==> config.mk <==
export PLATFORM = asap7
export DESIGN_NAME = midi_voice_alloc
export DESIGN_NICKNAME = d
export VERILOG_FILES = /design/src/rtl/midi_voice_alloc.sv
export SDC_FILE = /design/constraint.sdc
export NUM_CORES = 1
export LEC_CHECK = 0
export ABC_AREA = 1
export BUFFER_PORTS_ARGS = -buffer_cell BUFx3_ASAP7_75t_R
export CAP_MARGIN = 15
export CORE_MARGIN = 1
export CORE_UTILIZATION = 45
export CORNER = BC
export DETAILED_ROUTE_END_ITERATION = 12
export PLACE_DENSITY = 0.65
export SLEW_MARGIN = 20
export SYNTH_ARGS = -nofsm -noshare
export SYNTH_HDL_FRONTEND = slang
export SYNTH_SLANG_ARGS = --single-unit
==> constraint.sdc <==
# times in ps, capacitances in fF
create_clock -name i_clk -period 320 [get_ports i_clk]
set_clock_uncertainty 20 [all_clocks]
set_input_delay 16 -clock i_clk [delete_from_list [all_inputs] [get_ports i_clk]]
set_output_delay 16 -clock i_clk [all_outputs]
set_load 1 [all_outputs]
==> src/rtl/midi_voice_alloc.sv <==
// MIDI note-on/off to voice keystate updates for the ADSR envelope stage.
// Build option: define VOICE_STEAL_EN to steal the oldest voice when none is free.
module midi_voice_alloc #(
  parameter int NUM_VOICES = 16,
  parameter int AGE_W      = 8
) (
  input  logic       i_clk,
  input  logic       i_reset,
  input  logic       i_midi_valid,
  output logic       o_midi_ready,
  input  logic       i_midi_note_on,
  input  logic [6:0] i_midi_note,
  input  logic [6:0] i_midi_velocity,
  input  logic [1:0] i_pipeline_state,
  output logic       o_note_flag,
  output logic       o_note_status,
  output logic [7:0] o_voice_index,
  output logic [6:0] o_note_num,
  output logic       o_overflow,
  output logic [1:0] o_fsm_state
);
  localparam int PTR_W = (NUM_VOICES > 1) ? $clog2(NUM_VOICES) : 1;
  localparam logic [1:0] S_IDLE   = 2'd0;
  localparam logic [1:0] S_SEARCH = 2'd1;
  localparam logic [1:0] S_ISSUE  = 2'd2;
  localparam logic [1:0] S_DRAIN  = 2'd3;
  localparam logic [AGE_W-1:0] AGE_MAX = '1;

  // Handshake: a message transfers on a rising edge where i_midi_valid and
  // o_midi_ready are both high; ready is high only in IDLE, so upstream stalls.

  logic [NUM_VOICES-1:0] active_q;
  logic [6:0]            note_q [NUM_VOICES];
  logic [AGE_W-1:0]      age_q  [NUM_VOICES];

  logic [1:0]       state_q, state_d;
  logic [PTR_W-1:0] ptr_q, ptr_d;
  logic [6:0]       note_lat_q, note_lat_d;
  logic             on_lat_q, on_lat_d;
  logic             match_found_q, match_found_d;
  logic [PTR_W-1:0] match_idx_q, match_idx_d;
  logic             free_found_q, free_found_d;
  logic [PTR_W-1:0] free_idx_q, free_idx_d;
  logic [PTR_W-1:0] oldest_idx_q, oldest_idx_d;
  logic [AGE_W-1:0] oldest_age_q, oldest_age_d;
  logic             flag_q, flag_d;
  logic             status_q, status_d;
  logic [PTR_W-1:0] vidx_q, vidx_d;
  logic [6:0]       note_num_q, note_num_d;
  logic             overflow_q, overflow_d;

  logic             m_hit, f_hit, o_hit, last;
  logic             hit;
  logic [PTR_W-1:0] sel;

  assign m_hit = active_q[ptr_q] && (note_q[ptr_q] == note_lat_q);
  assign f_hit = !active_q[ptr_q];
  assign o_hit = age_q[ptr_q] > oldest_age_q;
  assign last  = (ptr_q == PTR_W'(NUM_VOICES - 1));

  always_comb begin
    state_d       = state_q;
    ptr_d         = ptr_q;
    note_lat_d    = note_lat_q;
    on_lat_d      = on_lat_q;
    match_found_d = match_found_q;
    match_idx_d   = match_idx_q;
    free_found_d  = free_found_q;
    free_idx_d    = free_idx_q;
    oldest_idx_d  = oldest_idx_q;
    oldest_age_d  = oldest_age_q;
    flag_d        = 1'b0;
    status_d      = status_q;
    vidx_d        = vidx_q;
    note_num_d    = note_num_q;
    overflow_d    = 1'b0;
    hit           = 1'b0;
    sel           = '0;
    case (state_q)
      S_IDLE: begin
        if (i_midi_valid) begin
          note_lat_d    = i_midi_note;
          on_lat_d      = i_midi_note_on && (i_midi_velocity != 7'd0);
          ptr_d         = '0;
          match_found_d = 1'b0;
          free_found_d  = 1'b0;
          oldest_idx_d  = '0;
          oldest_age_d  = '0;
          state_d       = S_SEARCH;
        end
      end
      S_SEARCH: begin
        if (m_hit && !match_found_q) begin
          match_found_d = 1'b1;
          match_idx_d   = ptr_q;
        end
        if (f_hit && !free_found_q) begin
          free_found_d = 1'b1;
          free_idx_d   = ptr_q;
        end
        // Strict compare keeps the lowest index on equal ages.
        if (o_hit) begin
          oldest_idx_d = ptr_q;
          oldest_age_d = age_q[ptr_q];
        end
        ptr_d = ptr_q + PTR_W'(1);
        if (last) begin
          state_d = S_IDLE;
          if (on_lat_q && match_found_d) begin
            hit = 1'b1;
            sel = match_idx_d;
          end else if (on_lat_q && free_found_d) begin
            hit = 1'b1;
            sel = free_idx_d;
          end else if (on_lat_q) begin
`ifdef VOICE_STEAL_EN
            hit = 1'b1;
            sel = oldest_idx_d;
`else
            overflow_d = 1'b1;
`endif
          end else if (match_found_d) begin
            hit = 1'b1;
            sel = match_idx_d;
          end
          if (hit) begin
            state_d    = S_ISSUE;
            flag_d     = 1'b1;
            status_d   = on_lat_q;
            vidx_d     = sel;
            note_num_d = note_lat_q;
          end
        end
      end
      S_ISSUE: state_d = S_DRAIN;
      S_DRAIN: begin
        if (i_pipeline_state == 2'd2) state_d = S_IDLE;
      end
      default: state_d = S_IDLE;
    endcase
  end

  always_ff @(posedge i_clk) begin
    if (i_reset) begin
      state_q       <= S_IDLE;
      ptr_q         <= '0;
      note_lat_q    <= '0;
      on_lat_q      <= 1'b0;
      match_found_q <= 1'b0;
      match_idx_q   <= '0;
      free_found_q  <= 1'b0;
      free_idx_q    <= '0;
      oldest_idx_q  <= '0;
      oldest_age_q  <= '0;
      flag_q        <= 1'b0;
      status_q      <= 1'b0;
      vidx_q        <= '0;
      note_num_q    <= '0;
      overflow_q    <= 1'b0;
      active_q      <= '0;
      for (int i = 0; i < NUM_VOICES; i++) begin
        note_q[i] <= '0;
        age_q[i]  <= '0;
      end
    end else begin
      state_q       <= state_d;
      ptr_q         <= ptr_d;
      note_lat_q    <= note_lat_d;
      on_lat_q      <= on_lat_d;
      match_found_q <= match_found_d;
      match_idx_q   <= match_idx_d;
      free_found_q  <= free_found_d;
      free_idx_q    <= free_idx_d;
      oldest_idx_q  <= oldest_idx_d;
      oldest_age_q  <= oldest_age_d;
      flag_q        <= flag_d;
      status_q      <= status_d;
      vidx_q        <= vidx_d;
      note_num_q    <= note_num_d;
      overflow_q    <= overflow_d;
      // Table commits in the strobe cycle; only note-ons age the other voices.
      if (state_q == S_ISSUE) begin
        if (status_q) begin
          for (int i = 0; i < NUM_VOICES; i++) begin
            if (PTR_W'(i) == vidx_q) begin
              active_q[i] <= 1'b1;
              note_q[i]   <= note_lat_q;
              age_q[i]    <= '0;
            end else if (active_q[i] && (age_q[i] != AGE_MAX)) begin
              age_q[i] <= age_q[i] + AGE_W'(1);
            end
          end
        end else begin
          active_q[vidx_q] <= 1'b0;
        end
      end
    end
  end

  assign o_midi_ready  = (state_q == S_IDLE);
  assign o_note_flag   = flag_q;
  assign o_note_status = status_q;
  assign o_voice_index = 8'(vidx_q);
  assign o_note_num    = note_num_q;
  assign o_overflow    = overflow_q;
  assign o_fsm_state   = state_q;
endmodule

Word-level counts from Yosys, hierarchy flattened --
Memory sizes are Yosys's and may differ from the RTL's. A register that Yosys moved wholly into a read port is not among the register bits. Cells that the tools add are included.
Storage, ports and cells: bits in latches 0, bits in read-only memories 0, bits of input ports 20, bits in writable memories 112, memories kept 1, register bits 54, logic and storage cells 279
Memories:
- note_q | words 16, bits a word 7, read ports 1, clocked after memory_dff 1, write ports 16, line 33 | logic [6:0] note_q [NUM_VOICES];
Cells by class: muxes and demuxes 149, divide/modulo/power cells 0, order comparisons 3, multipliers 0, shift operators 0, equal/unequal tests 40, bitwise logic cells 20, add/sub/neg operators 1, reduce and logical (&&, ||, !) cells 36
Operators by type and width (count):
- $mux W1 | 113
- $mux W7 | 16
- $mux W4 | 9
- $reduce_and A2 Y1 | 18
- $eq A4 B4 Y1 const A | 8
- $ne A2 B1 Y1 const B | 16
- $and A16 B16 Y16 | 1
- $eq A3 B4 Y1 const A | 4
- $mux W16 | 1
- $not A16 Y16 | 1
- $or A1 B1 Y1 | 16
- $lt A4 B5 Y1 const B | 2
- $eq A2 B4 Y1 const A | 2
- $mux W2 | 4
- $pmux W2 S4 | 1
- $pmux W4 S2 | 1
- $eq A7 B7 Y1 | 1
- $logic_and A1 B1 Y1 | 7
- $reduce_bool A7 Y1 | 1
- $eq A2 B2 Y1 const B | 3
- $ne A2 B2 Y1 const B | 3
- $reduce_and A3 Y1 | 2
- $reduce_or A5 Y1 | 1
- $add A4 B1 Y4 const B | 1
- other kinds (13) | 17

Longest topological paths before layout --
Gate-level depths: netlist (run 1).
depth after elaboration 15, gate-level depth with buffers 17, mapped depth without buffers 16

Least setup slack after synthesis (run 1) --
No wires, ideal clock.
kind flip-flop to flip-flop, from reg (tool-made name), to reg vidx_q[0], required time 285.0 ps, setup time 15.0 ps, cell stages (with the launch flop) 16, slack 20.8 ps, arrival 264.3 ps, cells stage by stage DFFHQNx1 INVx2 BUFx6f BUFx12f AOI21x1 OAI21x1 AND2x2 OAI21x1 AOI21x1 OAI21x1 NOR2x1 AOI21x1 AOI21x1 INVx1 NOR2x1 AOI21x1
RTL lines:
- to (signal assigned) | line 178 | vidx_q <= vidx_d;
- to (decl) | line 48 | logic [PTR_W-1:0] vidx_q, vidx_d;

==> run_results.csv, run 1 <==
group,metric,value,unit
worst_setup_path,crit_path_top_delay_cell,"DFFHQNx2",
worst_setup_path,setup.worst_path.end_class,"flop",
floorplanning,num_rows,64,
detailed_routing,drc,0,
cells_and_area,synthToLayoutAreaGrowth,12.56,%
cells_and_area,nets,1265,
global_route,grt_use_total,9.833,%
global_route,grt_pass1_wl,4.753,mm
clock_network,cts_tree,"done",
worst_setup_path,arrival,356,ps
placed_design,portBuffers,36,
global_route,first_global_vias,9158,
synthesis,syn_area_per_cell,0.1187,µm²
synthesis,netlist_area,137.3,µm²
clock_network,cts_buffer_depth,2,
floorplanning,dieArea,378.9,µm²
sta,finalHoldViolCount,0,
power_and_ir_drop,p_leak,101.5,nW
worst_setup_path,crit_chain,"INVx3 -> BUFx12f -> NAND2x1 -> AOI21x1 -> INVx1 -> NAND2x1 -> AOI21x1 -> OAI21x1 -> NAND2x1 -> NAND2x1 -> NOR2x1 -> AOI21x1 -> AOI21x1 -> BUFx6f -> AO21x1 -> NOR2x1",
cells_and_area,final_util,51.43,%
placed_design,dp_hpwl,2.181,mm
sta,tightest_slew,110.7,ps
floorplanning,ios,41,
worst_setup_path,required,354,ps
clock_network,cts_inserted_buffers,17,
sta,maxSlewHeadroom,65.41,%
clock_network,htreeDepth,4,
synthesis,synth_cell_types,26,
hold_path,hp-class,"input pin to flop",
sta,layout_setup_ws,-1.933,ps
synthesis,ys_seq_area_share,36.11,%
synthesis,syn-instance-count,1157,
job,maxCapViolCount,0,
cells_and_area,final_cell_mix,"INVx1, DFFHQNx1, NOR2x1, AOI21x1, NAND2x1",
power_and_ir_drop,clockPowerShare,33.3,%
global_route,grt_overflow,0,
power_and_ir_drop,p_sw,0.0007123,W
cells_and_area,final_cells,1386,
clock_network,clk_pin_slew,21,ps
cells_and_area,layout-drive-gt1-share,21.62,%
floorplanning,die_y,19.47,µm
placed_design,placed_cells_incl_taps,1287,
synthesis,synth_ff_type,"DFFHQNx1",
power_and_ir_drop,power.density,13870,mW/mm²
sta,fin_tns_setup,-5.720,ps
status,violations,"setup timing",
detailed_routing,wl_per_cell,2.271,µm
detailed_routing,dr.pass1.iters,4,
floorplanning,die_x,19.47,µm
power_and_ir_drop,switching_share,33.23,%
sta,clock.fmax,3106,MHz
synthesis,ys_seq_elements,170,
cells_and_area,layout_commonest_cell,"INVx1",
power_and_ir_drop,peakVddDrop,4.666,mV
floorplanning,initial_core_util,45.69,%
power_and_ir_drop,comb_power_share,24.9,%
power_and_ir_drop,p_int,0.001431,W
clock_network,cts_root_buf,"BUFx4",
sta,final.min_clock_period,321.9,ps
detailed_routing,vias,10310,
status,outcome,"finished with violations",
detailed_routing,drt_wl_total,3.148,mm
sta,rsz0062_at_grt,"yes",
clock_network,cts_sinks,170,
global_route,grt_max_degree,76,
detailed_routing,drtIter0Drc,218,
floorplanning,core_area,300.5,µm²
cells_and_area,insertedDiodeCount,0,
worst_setup_path,cpPeakStageDelay,53,ps
detailed_routing,drt.antenna.violating_nets,0,
worst_setup_path,startpoint_type,"flop",
worst_setup_path,crit_fanout,13,
synthesis,async_flop_share,0,%
sta,setup_violations,5,
placed_design,gp_congestion,0.5684,
worst_setup_path,worstSetupPathType,"flop to flop",
detailed_routing,viasPerCell,7.436,
clock_network,clock_latency,66,ps
sta,drv_slew,0,
power_and_ir_drop,p_seq_share,41.8,%
sta,finalCritPeriodShare,100.6,%
synthesis,yosysWarnings,1,
==> registers in the layout (all words and copies together), names as in the netlist, named ones only <==
register       count
active_q          16
free_found_q       1
free_idx_q         4
match_found_q      1
match_idx_q        4
note_lat_q         7
note_q           112
o_fsm_state        2
o_note_flag        1
o_note_num         7
o_note_status      1
o_overflow         1
on_lat_q           1
ptr_q              4
vidx_q             4
==> per-stage QoR <==
step	setup slack, ps	total power [W]	hold slack (ps)	instance area, µm²
final	-1.933	0.002144	5.759	154.5
after global routing	-7.029	0.002195	4.166	154.5
after CTS	6.225	0.002108	3.739	152.0
after detailed placement	2.236	0.001392	12.57	142.0
after global placement	5.852	0.001390	12.51	142.0
after floorplan	20.76	0.001329	1.571	137.4
==> final cells by class <==
cell class              instances  area, µm²
flip-flops and latches        170      49.59
multi-input cells             719      73.42
clock inverters                12      2.041
fillers                      1586      145.9
repair buffers                140      13.19
well taps                     128      3.732
clock buffers                  20      3.835
inverters                     193      8.544
tie cells                       4     0.1750
==> synth_stat cells (12+ instances only) <==
cell type	number	share of area, %
AND3x1	39	2.5
OA21x2	35	2.6
OA211x2	14	1.2
AOI21x1	115	9.8
AND2x2	28	1.8
BUFx2	49	2.6
AO32x1	77	6.5
BUFx3	12	0.76
OAI21x1	88	7.5
DFFHQNx1	170	36
NAND2x1	111	7.1
INVx1	189	6.0
NOR2x1	126	8.0
AO21x1	70	4.5
==> power by group through the flow <==
stage | Clock [W] | Combinational [W] | Sequential, W
finish | 0.000713 | 0.000535 | 0.000896
CTS | 0.000717 | 0.000494 | 0.000896
detailed placement | 0 | 0.000470 | 0.000922
global route | 0.000741 | 0.000557 | 0.000898
floorplan | 0 | 0.000421 | 0.000909
global placement | 0 | 0.000468 | 0.000922
==> logic make-up (layout without fill, tap and decap cells) <==
kind of cell,count (synthesis),after routing,synth area share (%)
compound gates,400,400,32.17
other cells,1,4,0.03186
simple gates,319,319,20.76
flops,170,170,36.11
buf+inv,267,365,10.93
==> path summary, 6_finish.rpt <==
kind / startpoint / to / slack, ps / cells after the start
setup / recovery: flop / o_note_num[3]$_SDFFE_PP0P_ / -2 / 16
hold / removal: i_reset / vidx_q[0]$_SDFFE_PP0P_ / 6 / 7
setup reg to reg: flop / o_note_num[3]$_SDFFE_PP0P_ / -2 / 16
hold reg to reg: note_q[12][3]$_DFFE_PP_ / note_q[12][3]$_DFFE_PP_ / 16 / 1
==> critical path, delay by kind of cell, from the launching register on <==
family,cells,cell delay (ps)
flip-flops,1,53
buffers and inverters,4,66
AO/OA/AOI/OAI,6,97
AND/OR/NAND/NOR,6,63
==> routing by layer <==
| layer | wire length [µm] | share of wire, % | GRT usage (%) |
|---|---|---|---|
| M2 | 1254 | 40 | 23.35 |
| M7 | 0 | 0 | 0 |
| M6 | 0 | 0 | 0 |
| M4 | 254 | 8.1 | 1.695 |
| M5 | 47 | 1.5 | 1.973 |
| M3 | 1592 | 51 | 20.48 |
==> timing repair <==
item	4_1_cts	5_1_grt
setup buffers	0	7
setup endpoints to repair	0	20
endpoints found under the hold margin	48	0
resized for setup	0	23
hold buffers	56	0
Note: power is estimated with default switching activity, not from simulation.
==> run 2, diff against run 1 <==
- CORE_ASPECT_RATIO: default -> 2
- GPL_ROUTABILITY_DRIVEN: default -> 1
==> run_results.csv, run 2 (synthesis results as in run 1) <==
group,metric,value,unit
status,outcome,"completed",
floorplanning,initial_core_util,45.38,%
detailed_routing,drc,0,
clock_network,htreeDepth,4,
clock_network,cts_buffer_depth,2,
worst_setup_path,required,348,ps
clock_network,cts_tree,"done",
detailed_routing,drt.antenna.violating_nets,0,
sta,finalCritPeriodShare,99.57,%
clock_network,cts_root_buf,"BUFx8",
cells_and_area,layout-drive-gt1-share,21.11,%
detailed_routing,vias,10190,
worst_setup_path,arrival,347,ps
detailed_routing,drtIter0Drc,147,
clock_network,clk_pin_slew,12,ps
clock_network,clock_latency,64,ps
sta,hold_ws,3.382,ps
detailed_routing,viasPerCell,7.039,
global_route,grt_max_degree,70,
placed_design,gp_congestion,0.6113,
placed_design,dp_hpwl,2.667,mm
worst_setup_path,setup.worst_path.end_class,"flop",
cells_and_area,insertedDiodeCount,0,
global_route,grt_use_total,11.20,%
clock_network,cts_inserted_buffers,17,
global_route,grt_overflow,0,
cells_and_area,reg_top3,"note_q: 112 flops, active_q: 16 flops",
worst_setup_path,startpoint_type,"flop",
floorplanning,die_x,14.35,µm
floorplanning,ios,41,
cells_and_area,fin_area,156.5,µm²
detailed_routing,dr.pass1.iters,4,
power_and_ir_drop,p_leak,102.0,nW
global_route,grt_pass1_wl,5.216,mm
floorplanning,core_area,302.5,µm²
clock_network,cts_sinks,170,
sta,finalHoldViolCount,0,
sta,final.min_clock_period,318.6,ps
worst_setup_path,crit_fanout,19,
floorplanning,num_rows,91,
placed_design,dpl_cell_area,145.1,µm²
sta,maxSlewHeadroom,60.62,%
hold_path,worstHoldStart,"i_midi_valid",
clock_network,cts_setup_buffers,0,
detailed_routing,wl_m3,2.146,mm
floorplanning,dieArea,383.1,µm²
cells_and_area,layout_commonest_cell,"INVx1",
power_and_ir_drop,peakVddDrop,5.026,mV
sta,tightest_slew,126.0,ps
sta,clock.fmax,3138,MHz
cells_and_area,nets,1272,
cells_and_area,top_register,"note_q",
hold_path,hp-class,"input pin to flop",
cells_and_area,synthToLayoutAreaGrowth,13.97,%
power_and_ir_drop,power.density,14980,mW/mm²
detailed_routing,wl_per_cell,2.420,µm
sta,rsz0062_at_grt,"yes",
detailed_routing,routedLengthm2,1.036,mm
sta,drv_slew,0,
worst_setup_path,worstSetupPathType,"flop to flop",
job,maxCapViolCount,0,
cells_and_area,final_util,51.72,%
cells_and_area,largest_reg_flops,112,
placed_design,portBuffers,36,
floorplanning,die_y,26.70,µm
sta,setup_violations,0,
global_route,first_global_vias,9583,
detailed_routing,wl_m4,191,µm
detailed_routing,drt_wl_total,3.502,mm
cells_and_area,final_cell_mix,"INVx1, DFFHQNx1, NOR2x1, AOI21x1, NAND2x1",
## run 2: cell types whose count changed in the layout (fill, tap and decap cells not counted), moves of 9 or more
cell and delta:
BUFx16f +15, NAND2x1 +9, NAND2x2 -9, BUFx3 +15, BUFx10 -16
## run 2: area by class of cell
type	instances	area (µm²)
inverters	193	8.529
tie cells	4	0.1750
clock inverters	12	1.750
well taps	182	5.307
repair buffers	147	12.76
fillers	1604	146.0
clock buffers	20	5.686
flip-flops and latches	170	49.59
multi-input cells	719	72.67
## run 2: what timing repair did
item | in CTS | in global routing
hold endpoints to repair | 72 | 0
endpoints found under the setup margin | 0 | 6
hold buffers | 53 | 0
resized for setup | 0 | 3
## run 2: report_power, final
group / total (W) / internal, W / switching [W] / leakage, nW
Combinational: 0.000513 / 0.000193 / 0.000320 / 67.2
Sequential: 0.000897 / 0.000859 / 0.0000380 / 28.0
Clock: 0.000934 / 0.000539 / 0.000395 / 6.77
Total: 0.00234 / 0.00159 / 0.000753 / 102
## run 2: metrics by stage
step / std cells / TNS [ps] / power (W) / worst slack (ps)
3_3_place_gp: 1362 / 0 / 0.001409 / 7.484
2_1_floorplan: 1160 / 0 / 0.001329 / 20.76
5_1_grt: 1447 / -31.25 / 0.002391 / -3.915
6_report: 1447 / 0 / 0.002344 / 1.368
4_1_cts: 1447 / 0 / 0.002345 / 10.31
3_5_place_dp: 1362 / 0 / 0.001410 / 6.786
## run 2: worst paths after layout
kind                                 endpoint  slack, ps  depth (start not counted)
hold reg to reg       note_q[12][3]$_DFFE_PP_         16                          1
setup reg to reg       vidx_q[1]$_SDFFE_PP0P_          1                         14
hold / removal    o_fsm_state[0]$_SDFFE_PP0P_          3                          6
setup / recovery       vidx_q[1]$_SDFFE_PP0P_          1                         14
## run 2: critical path, cell delays in order, from the launching register on
cell and delay [ps]:
DFFHQNx2 48, BUFx6f 19, BUFx6f 15, AND2x2 26
AOI211x1 17, NOR2x1 13, OAI21x1 17, AOI21x1 12
OAI21x1 11, NOR2x1 11, AOI21x1 14, BUFx3 23
INVx2 13, AO21x1 20, AOI21x1 8
## run 2: metal layers
| layer | vias up | track usage, % | share of wire, % |
|---|---|---|---|
| M5 | 0 | 3.607 | 3.6 |
| M4 | 78 | 2.283 | 5.5 |
| M7 | - | 0 | 0 |
| M3 | 423 | 28.92 | 61 |
| M1 | 4025 | - | - |
| M2 | 5660 | 18.41 | 30 |
| M6 | 0 | 0 | 0 |
==> run 3, diff against run 2 <==
- PLACE_DENSITY: 0.65 -> 0.68
- clock period: 320 -> 263 ps (I/O delays scaled with it)
==> run_results.csv, run 3 (synthesis results as in run 1) <==
group,metric,value,unit
power_and_ir_drop,p_sw,0.0009468,W
job,maxCapViolCount,0,
power_and_ir_drop,comb_power_share,23.3,%
clock_network,cts_buffer_depth,2,
power_and_ir_drop,p_int,0.002041,W
clock_network,htreeDepth,4,
cells_and_area,layout-drive-gt1-share,25.15,%
sta,fin_tns_setup,-857.9,ps
detailed_routing,wl_per_cell,2.323,µm
sta,layout_setup_ws,-48.86,ps
sta,clock.fmax,3207,MHz
global_route,grt_use_m4,2.027,%
worst_setup_path,arrival,341,ps
global_route,first_global_vias,9824,
cells_and_area,largest_reg_flops,112,
detailed_routing,drt_wl_total,3.498,mm
detailed_routing,drc,0,
worst_setup_path,crit_fanout,17,
detailed_routing,wl_m4,204,µm
detailed_routing,vias,10480,
detailed_routing,viasPerCell,6.956,
clock_network,clk_pin_slew,12,ps
detailed_routing,drtIter0Drc,252,
power_and_ir_drop,p_seq_share,36.4,%
clock_network,cts_inserted_buffers,17,
clock_network,cts_setup_buffers,0,
cells_and_area,nets,1331,
sta,maxSlewHeadroom,74.43,%
global_route,grt_max_degree,75,
placed_design,dp_slack,-42.63,ps
detailed_routing,routedLengthm2,1.038,mm
worst_setup_path,rrSetupSlack,-49,ps
floorplanning,num_rows,91,
global_route,m3_usage,28.87,%
cells_and_area,synthToLayoutAreaGrowth,19.68,%
hold_path,worstHoldStart,"i_pipeline_state[1]",
global_route,busiest_layer,"M3",
floorplanning,initial_core_util,45.38,%
sta,setup_violations,20,
detailed_routing,drt.antenna.violating_nets,0,
clock_network,clock_latency,65,ps
floorplanning,core_area,302.5,µm²
power_and_ir_drop,peakVddDrop,6.265,mV
placed_design,gp_congestion,0.6203,
worst_setup_path,r2r.worst_path.cells,17,
detailed_routing,wl_m3,2.116,mm
worst_setup_path,setup.worst_path.end_class,"flop",
global_route,grt_pass1_wl,5.295,mm
power_and_ir_drop,clockPowerShare,40.3,%
floorplanning,ios,41,
cells_and_area,final_cell_mix,"INVx1, DFFHQNx1, BUFx3, NOR2x1, AOI21x1",
worst_setup_path,worstSetupPathType,"flop to flop",
status,outcome,"finished with violations",
floorplanning,dieArea,383.1,µm²
cells_and_area,insertedDiodeCount,0,
hold_path,hp-class,"input pin to flop",
worst_setup_path,required,292,ps
sta,rsz0062_at_grt,"yes",
power_and_ir_drop,p_leak,110.8,nW
floorplanning,die_x,14.35,µm
sta,final.min_clock_period,311.9,ps
detailed_routing,dr.pass1.iters,4,
sta,tightest_slew,81.82,ps
clock_network,cts_tree,"done",
global_route,use_m2,19.26,%
floorplanning,die_y,26.70,µm
hold_path,holdPathEnd,"o_fsm_state[0]$_SDFFE_PP0P_",
clock_network,cts_root_buf,"BUFx8",
cells_and_area,top_register,"note_q",
status,violations,"setup timing",
cells_and_area,nFillCells,1584,
clock_network,cts_sinks,170,
power_and_ir_drop,power.density,18190,mW/mm²
hold_path,hold_depth,7,
sta,finalHoldViolCount,0,
global_route,grt_overflow,0,
placed_design,dp_hpwl,2.727,mm
sta,drv_slew,0,
cells_and_area,reg_top3,"note_q: 112 flops, active_q: 16 flops",
global_route,grt_use_total,11.34,%
power_and_ir_drop,switching_share,31.69,%
sta,finalCritPeriodShare,118.6,%
worst_setup_path,startpoint_type,"flop",
cells_and_area,layout_commonest_cell,"INVx1",
worst_setup_path,r2r-end,"vidx_q[1]$_SDFFE_PP0P_",
placed_design,portBuffers,36,
run 3: cell type report:
| type | instances | area [µm²] | share of cell area, % |
|---|---|---|---|
| multi-input cells | 719 | 73.02 | 44.44 |
| flip-flops and latches | 170 | 49.59 | 30.18 |
| repair buffers | 206 | 18.95 | 11.54 |
| inverters | 193 | 8.573 | 5.218 |
| clock buffers | 20 | 6.094 | 3.709 |
| well taps | 182 | 5.307 | 3.230 |
| clock inverters | 12 | 2.595 | 1.580 |
| tie cells | 4 | 0.1750 | 0.1065 |
run 3: worst max-delay path by stage:
stage	to	cells past startpoint	startpoint
finish	vidx_q[1]$_SDFFE_PP0P_	17	flop
global route	vidx_q[1]$_SDFFE_PP0P_	17	flop
CTS	vidx_q[3]$_SDFFE_PP0P_	17	flop
detailed placement	o_note_num[1]$_SDFFE_PP0P_	16	flop
global placement	o_note_num[4]$_SDFFE_PP0P_	17	flop
floorplan	o_note_num[1]$_SDFFE_PP0P_	15	flop
run 3: routing by layer:
metal / share of wire [%] / vias to the layer above
M2: 30 / 5752
M3: 60 / 501
M6: 0 / 0
M4: 5.8 / 80
M7: 0 / -
M5: 4.0 / 0
M1: - / 4143
run 3: through the flow:
stage	utilization, %	power, W	instance area [µm²]	instances	hold WS (ps)
after floorplan	-	0.001619	137.5	1160	-1.279
after global placement	49.89	0.001763	150.9	1418	10.02
after detailed placement	49.89	0.001766	150.9	1418	9.919
after CTS	54.20	0.002985	164.0	1506	0.4098
after global routing	54.31	0.003054	164.3	1506	1.306
final	54.31	0.002988	164.3	1506	2.450
run 3: power groups by stage:
stage / combinational (W) / sequential [W] / clock [W]
6_report: 0.000696 / 0.00109 / 0.00120
5_1_grt: 0.000721 / 0.00109 / 0.00124
4_1_cts: 0.000686 / 0.00109 / 0.00121
3_5_place_dp: 0.000649 / 0.00112 / 0
3_3_place_gp: 0.000646 / 0.00112 / 0
2_1_floorplan: 0.000513 / 0.00111 / 0
run 3: timing repair:
action                                  4_1_cts  5_1_grt
endpoints found under the setup margin       24       24
pin swaps                                     4        8
hold buffers                                 56        0
resized for setup                             5        6
hold endpoints to repair                     92        0
run 3: worst max-delay path: stages, from the launching register on:
cell and delay, ps:
DFFHQNx1 42, INVx1 12, BUFx6f 20, BUFx3 23, AO21x1 18, NAND2x1 12
INVx1 9, NOR2x1 10, OAI21x1 8, NAND2x1 15, NAND2x1 9, NOR2x1 10
AOI21x1 10, BUFx3 17, BUFx3 17, AOI21x1 11, NOR2x1 9, AOI21x1 9
